`src/rtl/polar_pkg.sv`:
```
// polar_pkg: shared defaults, FSM state type and index helpers for the polar encoder.
package polar_pkg;
  localparam int N_DEF = 8;
  localparam int LOG2N_DEF = 3;
  localparam int K_DEF = 4;
  localparam logic [N_DEF-1:0] FROZEN_DEF = 8'h17;
  typedef enum logic [1:0] {IDLE, ENC, OUT} state_t;
  function automatic int bitrev(input int idx, input int log2n);
    int r;
    r = 0;
    for (int b = 0; b < log2n; b++) r = (r << 1) | ((idx >> b) & 1);
    return r;
  endfunction
  function automatic int info_count(input logic [63:0] mask, input int n);
    int c;
    c = 0;
    for (int i = 0; i < n; i++) c += mask[i] ? 0 : 1;
    return c;
  endfunction
  function automatic int info_index(input int k, input logic [63:0] mask = 64'(FROZEN_DEF), input int n = N_DEF);
    int c;
    int r;
    c = 0;
    r = 0;
    for (int i = 0; i < n; i++)
      if (!mask[i]) begin
        if (c == k) r = i;
        c++;
      end
    return r;
  endfunction
endpackage

```
`src/rtl/polar_xor_stage.sv`:
```
// polar_xor_stage: one runtime-selected butterfly stage, v[i] ^= v[i+2^s] where bit s of i is clear.
module polar_xor_stage #(
  parameter int N = 8,
  parameter int LOG2N = 3
) (
  input  logic [N-1:0]     i_v_in,
  input  logic [LOG2N-1:0] i_stage,
  output logic [N-1:0]     o_v_out
);
  for (genvar i = 0; i < N; i++) begin : g_bit
    logic [LOG2N-1:0] w_hit;
    for (genvar j = 0; j < LOG2N; j++) begin : g_st
      if (((i >> j) & 1) != 0) begin : g_hi
        assign w_hit[j] = 1'b0;
      end else begin : g_lo
        assign w_hit[j] = (i_stage == LOG2N'(j)) && i_v_in[i + (1 << j)];
      end
    end
    assign o_v_out[i] = i_v_in[i] ^ (|w_hit);
  end
endmodule

```
`src/rtl/polar_encoder_seq.sv`:
```
// polar_encoder_seq: sequential polar encoder, one butterfly stage per clock, valid/ready on both sides.
// Optional POLAR_BITREV_EN presents the codeword in bit-reversed order (pure output wiring).
module polar_encoder_seq
  import polar_pkg::*;
#(
  parameter int N = N_DEF,
  parameter int LOG2N = LOG2N_DEF,
  parameter int K = K_DEF,
  parameter logic [N-1:0] FROZEN_MASK = FROZEN_DEF
) (
  input  logic         clk,
  input  logic         rst_n,
  input  logic         in_valid,
  output logic         in_ready,
  input  logic [K-1:0] in_msg,
  output logic         out_valid,
  input  logic         out_ready,
  output logic [N-1:0] out_code,
  output logic         busy
);
  if (info_count(64'(FROZEN_MASK), N) != K) begin : g_bad_k
    $error("K must equal the number of zeros in FROZEN_MASK");
  end
  state_t r_state, w_next;
  logic [LOG2N-1:0] r_cnt;
  logic [N-1:0] r_v, w_load, w_stage;
  for (genvar i = 0; i < N; i++) begin : g_frz
    if (FROZEN_MASK[i]) begin : g_z
      assign w_load[i] = 1'b0;
    end
  end
  for (genvar k = 0; k < K; k++) begin : g_info
    assign w_load[info_index(k, 64'(FROZEN_MASK), N)] = in_msg[k];
  end
  polar_xor_stage #(.N(N), .LOG2N(LOG2N)) u_stage (
    .i_v_in (r_v),
    .i_stage(r_cnt),
    .o_v_out(w_stage)
  );
  always_comb begin
    w_next = r_state == IDLE ? (in_valid ? ENC : IDLE)
           : r_state == ENC  ? (r_cnt == LOG2N'(LOG2N - 1) ? OUT : ENC)
           : (out_ready ? IDLE : OUT);
    in_ready = rst_n && r_state == IDLE;
    out_valid = rst_n && r_state == OUT;
    busy = rst_n && r_state != IDLE;
  end
  always_ff @(posedge clk) begin
    if (!rst_n) begin
      r_state <= IDLE;
      r_cnt <= '0;
      r_v <= '0;
    end else begin
      r_state <= w_next;
      if (r_state == IDLE && in_valid) begin
        r_v <= w_load;
        r_cnt <= '0;
      end else if (r_state == ENC) begin
        r_v <= w_stage;
        r_cnt <= r_cnt + LOG2N'(1);
      end
    end
  end
`ifdef POLAR_BITREV_EN
  for (genvar i = 0; i < N; i++) begin : g_rev
    assign out_code[i] = r_v[bitrev(i, LOG2N)];
  end
`else
  assign out_code = r_v;
`endif
endmodule

```
`config.mk`:
```
export PLATFORM = asap7
export DESIGN_NAME = polar_encoder_seq
export DESIGN_NICKNAME = d
export VERILOG_FILES = /design/src/rtl/polar_pkg.sv /design/src/rtl/polar_xor_stage.sv /design/src/rtl/polar_encoder_seq.sv
export SDC_FILE = /design/constraint.sdc
export NUM_CORES = 1
export LEC_CHECK = 0
export BUFFER_PORTS_ARGS = -buffer_cell BUFx3_ASAP7_75t_R
export CORE_MARGIN = 1.5
export CORE_UTILIZATION = 49
export CORNER = BC
export CTS_BUF_LIST = BUFx4_ASAP7_75t_R BUFx8_ASAP7_75t_R BUFx16f_ASAP7_75t_R
export DETAILED_ROUTE_END_ITERATION = 12
export GPL_ROUTABILITY_DRIVEN = 0
export GPL_TIMING_DRIVEN = 0
export PLACE_DENSITY_LB_ADDON = 0.25
export SLEW_MARGIN = 20
export SYNTH_ARGS = -nofsm -noshare
export SYNTH_HDL_FRONTEND = slang
export SYNTH_SLANG_ARGS = --single-unit
```
`constraint.sdc`:
```
# times in ps, capacitances in fF
create_clock -name clk -period 130 [get_ports clk]
set_input_delay 0 -clock clk [delete_from_list [all_inputs] [get_ports clk]]
set_output_delay 0 -clock clk [all_outputs]
set_load 3 [all_outputs]
```
==> key figures, run 1 <==
Status
  – Status: finished with violations
  – Failing checks: negative setup slack

Finish
  – Final cell count without fillers: 179
  – Final core occ: 70.57%
  – Syn-to-layout area delta: 36.77%
  – Nets: 152
  – Share of layout cells above drive strength 1: between 50% and 60%
  – Antenna cells: 0

Power and ir drop
  – Reg power frac: 37.1%
  – Internal Pwr Total: 0.0003318 W
  – Switching Share: 30.62%
  – VDD IR max: 10.30 mV
  – Clock share of power: roughly a quarter
  – Power density over the cells: 27470 nW/um^2
  – NetSw: 0.0001464 W
  – Logic gate share of total power: 36.7%
  – Pleak: 12.19 nW

Drt
  – Routed Wire Length: 294 microns
  – M4 Routed Length: 36 microns
  – # DRC: 0
  – M3 routed WL: ~150 microns
  – Vias per cell: 6.285
  – Initial detailed-routing violation count: 26
  – Drt pass-1 iters: 2
  – Post-DR wirelength/cell: around 1.6 microns
  – Post-route ant nets: 0
  – DR vias: 1125
  – M2 wire length: 104 microns

Global routing
  – Total gr overflow: 0
  – Vias in the first global route: 1049
  – GRT Total Usage: 5.528%
  – Largest net degree at the start of global routing: 11
  – First-pass GRT wire length: 477 microns

Timing
  – Final Max Tran Viols: 0
  – Actual slew at the worst max-slew pin: 34.32 ps
  – Max-slew headroom: about 89%
  – Tcrit/Tclk final: 108.3%
  – RSZ-0062 raised after global routing: true
  – FMAX: between 7 and 8 GHz
  – Post-route clock skew: 1.423 ps
  – Fin. Hold Viols: 0
  – Tmin final: around 140 ps
  – Final setup fails: 14
  – Post-route setup slack: -10.73 ps

Worst setup path
  – Crit path buffers/inverters: 1
  – CP max FO: 9
  – Cell family with the largest share of critical-path delay: flip-flops
  – Kind of critical path: flop to flop
  – CP endpoint kind: flop
  – Slowest cell delay on critical path: 48 ps
  – Worst r2r dst: out_code[0]$_SDFFE_PP0P_
  – Req. time, crit path: 161 ps
  – Crit path to: out_code[0]$_SDFFE_PP0P_
  – Crit start category: flop
  – Worst r2r src: r_state[1]$_SDFF_PP0_
  – Crit path cell chain: BUFx6f > AND3x2 > OR3x2 > AOI221x1 > AO21x2
  – Slowest CP cell: DFFHQNx2
  – WP depth: 5
  – Reg2reg path depth: 5
  – Flop-to-flop setup slack: -11 ps
  – Critical Path Start: r_state[1]$_SDFF_PP0_
  – CP Data Arrival Time: 172 ps

Logic synthesis
  – Cell Area, Synth: 12.73 sq um
  – Post-synth cell types: 32
  – Syn_nets: about 110
  – Syn_area_per_cell: about 0.12 sq um
  – Post-synthesis sequential element count: 13
  – Sequential cell area fraction in the yosys report: 29.78%
  – Yosys warnings: 1
  – Post-synthesis cell count: approximately 100

Floorplan
  – FP Rows: 18
  – Core area: ~25 sq um
  – Die Y: 8.096 microns
  – Chip Width: 8.096 microns
  – I/O pin cnt: 19
  – Initial Utilization: 51.60%
  – Full die area: 65.55 sq um

Clock network
  – TritonCTS clock tree: done
  – H-tree levels: 1
  – Clock Pin Slew Worst Setup and Hold Paths: 13 ps
  – Maximum buffer depth of the clock tree: 2
  – CTS Buf Count: 3
  – Worst-Skew Late Latency: 37 ps
  – Root buf cell: BUFx4
  – CTS Sinks: 13

Placed design
  – DP HPWL: 211.1 microns
  – Number of port buffers: 18
  – Placed cell count: roughly 160

Min path
  – Min-Delay Path Class: input port to flop
  – Min-delay src: in_msg[1]

Flow run
  – Maxcap violations: 0
-- cells in the final DEF (no fill, tap or decap), drive strengths merged --
| cell | count |
|---|---|
| AOI211 | 1 |
| INV | 15 |
| AOI221 | 1 |
| OAI21 | 1 |
| AND2 | 6 |
| NOR2 | 4 |
| AND4 | 7 |
| AND3 | 10 |
| OA211 | 2 |
| OR3 | 7 |
| OR4 | 3 |
| OA31 | 1 |
| OA21 | 3 |
| NAND3 | 1 |
| DFFHQN | 13 |
| NAND2 | 3 |
| AO32 | 4 |
| AO22 | 2 |
| BUF | 46 |
| AOI21 | 2 |
| AO21 | 9 |
| XNOR2 | 2 |
-- routing by layer --
layer / vias up / global-route usage, % / part of all wire (%)
M1: 444 / - / -
M4: 11 / 2.153 / 12
M5: 0 / 1.750 / 2.0
M3: 78 / 11.32 / 49
M6: 0 / 0 / 0
M2: 592 / 11.61 / 35
M7: - / 0 / 0
-- area by class of cell --
cell class	count	area, sq um
multi-input cells	69	7.436
fillers	122	7.261
flip-flops and latches	13	3.820
repair buffers	36	3.164
well taps	36	1.050
inverters	15	0.8311
plain buffers	6	0.6998
clock buffers	4	0.4082
-- synthesized netlist by cell type --
cell type	instances	area, sq um
AND2x2	5	0.4374
AND2x4	1	0.1458
AND3x1	9	0.7873
AND3x2	1	0.1021
AND4x1	5	0.5103
AND4x2	2	0.2333
AO21x1	6	0.5249
AO21x2	3	0.3062
AO22x1	2	0.2624
AO32x1	4	0.4666
AOI211x1	1	0.1750
AOI21x1	2	0.2333
AOI221x1	1	0.2041
BUFx2	2	0.1458
BUFx4f	1	0.1166
BUFx6f	3	0.4374
DFFHQNx1	13	3.791
INVx1	11	0.4811
INVx2	3	0.1750
INVx8	1	0.1458
NAND2x1	3	0.2624
NAND3x2	1	0.2916
NOR2x1	4	0.3499
OA211x2	2	0.2333
OA21x2	3	0.3062
OA31x2	1	0.2187
OAI21x1	1	0.1166
OR3x1	6	0.5249
OR3x2	1	0.1021
OR4x1	3	0.3062
XNOR2x1	1	0.1750
XNOR2x2	1	0.1604
-- flip-flops by register name (all words and copies together) (netlist names) --
name	flops
out_code	8
r_state	2
r_cnt	3
-- how the worst min path moves through the flow --
stage,endpoint,slack (ps),cells past startpoint
2_1_floorplan,r_state[0]$_SDFF_PN0_,3,2
3_3_place_gp,out_code[7]$_SDFFE_PN0P_,22,2
3_5_place_dp,out_code[7]$_SDFFE_PN0P_,22,2
4_1_cts,out_code[5]$_SDFFE_PN0P_,0.9,4
5_1_grt,out_code[5]$_SDFFE_PN0P_,1,4
6_report,out_code[5]$_SDFFE_PN0P_,1,4
-- tightest hold or removal path: cells and delay by family --
| kind | cells | cell delay [ps] |
|---|---|---|
| AOI/OAI and AO/OA | 2 | 28 |
| buffers and inverters | 2 | 22 |
-- power groups by stage --
stage	clock [W]	combinational (W)	sequential, W
3_3_place_gp	0	0.000144	0.000182
5_1_grt	0.000130	0.000181	0.000178
4_1_cts	0.000126	0.000172	0.000177
6_report	0.000125	0.000175	0.000178
2_1_floorplan	0	0.000113	0.000181
3_5_place_dp	0	0.000145	0.000183
-- through the flow --
stage	setup TNS [ps]	power, W	worst slack [ps]	hold slack (ps)	cell area, sq um
global route	-139.7	0.0004898	-13.92	1.389	17.41
finish	-98.80	0.0004783	-10.73	0.9544	17.41
CTS	-85.41	0.0004756	-9.704	0.8697	17.31
global placement	-133.3	0.0003266	-19.31	21.74	15.38
detailed placement	-148.4	0.0003276	-20.29	21.95	15.38
floorplan	-86.52	0.0002946	-14.66	3.035	12.76
-- cell families (layout without fill, tap and decap cells) --
kind of cell    after synthesis  after routing  synth area share (%)
xor+xnor                      2              2                 2.635
compound gates               26             26                 23.94
buf+inv                      21             61                 11.80
flops                        13             13                 29.78
simple gates                 41             41                 31.84
-- what timing repair did --
| action | 4_1_cts | 5_1_grt |
|---|---|---|
| setup buffers | 7 | 0 |
| pin swaps | 5 | 4 |
| gates cloned | 0 | 1 |
| hold endpoints to repair | 6 | 0 |
| setup endpoints to repair | 14 | 15 |
| hold buffers | 10 | 0 |
| gates resized for setup | 0 | 2 |
(Power assumes the default switching activity.)
==> run 2: changes to the inputs <==
- CORE_UTILIZATION: 49 -> 50
- CTS_BUF_LIST: BUFx4_ASAP7_75t_R BUFx8_ASAP7_75t_R BUFx16f_ASAP7_75t_R -> BUFx8_ASAP7_75t_R
==> key figures, run 2 (synthesis results as in run 1) <==
Status
  – Status: finished with violations
  – Failing checks: negative setup slack

Drt
  – DR vias: 1129
  – Vias per cell: between 6 and 7
  – # DRC: 0
  – Initial detailed-routing violation count: 16
  – Drt pass-1 iters: 2
  – Post-route ant nets: 0
  – Post-DR wirelength/cell: around 1.7 microns
  – Routed Wire Length: 290 microns

Worst setup path
  – Crit path cell chain: BUFx6f > AND3x2 > OR3x2 > AOI221x1 > AO21x2
  – Slowest CP cell: DFFHQNx2
  – Req. time, crit path: 155 ps
  – CP Data Arrival Time: 170 ps
  – Kind of critical path: flop to flop
  – CP endpoint kind: flop
  – Reg2reg path depth: 5
  – CP max FO: 5
  – Slowest cell delay on critical path: just over 50 ps
  – Crit start category: flop

Clock network
  – CTS Buf Count: 3
  – H-tree levels: 1
  – TritonCTS clock tree: done
  – Worst-Skew Late Latency: 33 ps
  – CTS Sinks: 13
  – Maximum buffer depth of the clock tree: 2
  – Clock Pin Slew Worst Setup and Hold Paths: 10 ps
  – Root buf cell: BUFx8

Power and ir drop
  – Pleak: 11.79 nW
  – Overall power: 0.0005058 W
  – VDD IR max: 10.54 mV
  – Power density over the cells: between 20000 and 30000 nW/um^2

Timing
  – Total negative slack: -132.2 ps
  – Final Max Tran Viols: 0
  – Final hold slack: roughly 2.1 ps
  – Max-slew headroom: 89.13%
  – FMAX: 6.892 GHz
  – Post-route clock skew: approximately 0.88 ps
  – Tcrit/Tclk final: 111.6%
  – Fin. Hold Viols: 0
  – RSZ-0062 raised after global routing: true
  – Actual slew at the worst max-slew pin: approximately 35 ps
  – Tmin final: 145.1 ps
  – Post-route setup slack: -15.10 ps
  – Final setup fails: 14

Global routing
  – GRT Total Usage: 5.344%
  – Largest net degree at the start of global routing: 11
  – Total gr overflow: 0
  – First-pass GRT wire length: 462 microns
  – Vias in the first global route: 1039

Floorplan
  – Core area: 24.41 sq um
  – I/O pin cnt: 19
  – Die Y: between 8 and 9 microns
  – Initial Utilization: 52.15%
  – Full die area: 64.72 sq um
  – FP Rows: 18
  – Chip Width: 8.045 microns

Min path
  – Hold path cells: 4
  – Min-Delay Path Class: input port to flop

Placed design
  – DP HPWL: 200 microns
  – Number of port buffers: 18
  – Placed cell count: between 150 and 200

Finish
  – Max reg flops: 8
  – Share of layout cells above drive strength 1: 48.92%
  – Most frequent cells in the layout: BUFx3, INVx1, DFFHQNx1
  – Syn-to-layout area delta: 34.02%
  – Final core occ: roughly 70%
  – Nets: between 100 and 150
  – Antenna cells: 0
  – Final cell count without fillers: about 180
  – Commonest non-fill, non-tap cell in the layout: BUFx3

Flow run
  – Maxcap violations: 0
-- run 2: path summary, 6_finish.rpt --
| kind | start | endpoint | slack [ps] |
|---|---|---|---|
| worst min-delay path | rst_n | r_state[0]$_SDFF_PN0_ | 2 |
| worst max register to register | r_state[1]$_SDFF_PP0_ | out_code[0]$_SDFFE_PP0P_ | -15 |
| worst min register to register | out_code[2]$_SDFFE_PP0P_ | out_code[2]$_SDFFE_PP0P_ | 53 |
| worst max-delay path | r_state[1]$_SDFF_PP0_ | out_code[0]$_SDFFE_PP0P_ | -15 |
-- run 2: layout make-up --
| cell class | count | area [sq um] |
|---|---|---|
| flip-flops and latches | 13 | 3.820 |
| well taps | 36 | 1.050 |
| inverters | 15 | 0.8019 |
| clock buffers | 3 | 0.5249 |
| multi-input cells | 69 | 7.436 |
| fillers | 134 | 7.348 |
| plain buffers | 6 | 0.6998 |
| repair buffers | 32 | 2.683 |
| clock inverters | 1 | 0.04374 |
-- run 2: report_power, final --
group,internal (W),switching [W]
Clock,0.000106,0.0000563
Sequential,0.000168,0.0000114
Combinational,0.0000842,0.0000801
Total,0.000358,0.000148
-- run 2: stage by stage --
step / worst slack (ps) / cell area [sq um]
after floorplan: -14.66 / 12.76
after global placement: -18.81 / 15.38
after detailed placement: -20.31 / 15.38
after CTS: -14.86 / 16.69
after global routing: -17.54 / 17.06
final: -15.10 / 17.06
-- run 2: layer usage --
layer / GRT usage, % / wire length [microns]
M7: 0 / 0
M6: 0 / 0
M5: 2.142 / 14
M4: 2.108 / 28
M3: 11.04 / 149
M2: 10.69 / 96
-- run 2: critical path, delay by kind of cell, from the launching register on --
kind / cells / cell delay (ps)
simple gates: 2 / 42
buf+inv: 1 / 19
compound gates: 2 / 24
flops: 1 / 51
-- run 2: repair_timing --
action	in CTS	in global routing
hold buffers	8	0
gates cloned	1	0
hold endpoints to repair	9	0
setup endpoints to repair	14	14
setup buffers	1	4
pin swaps	1	2
resized for setup	0	1
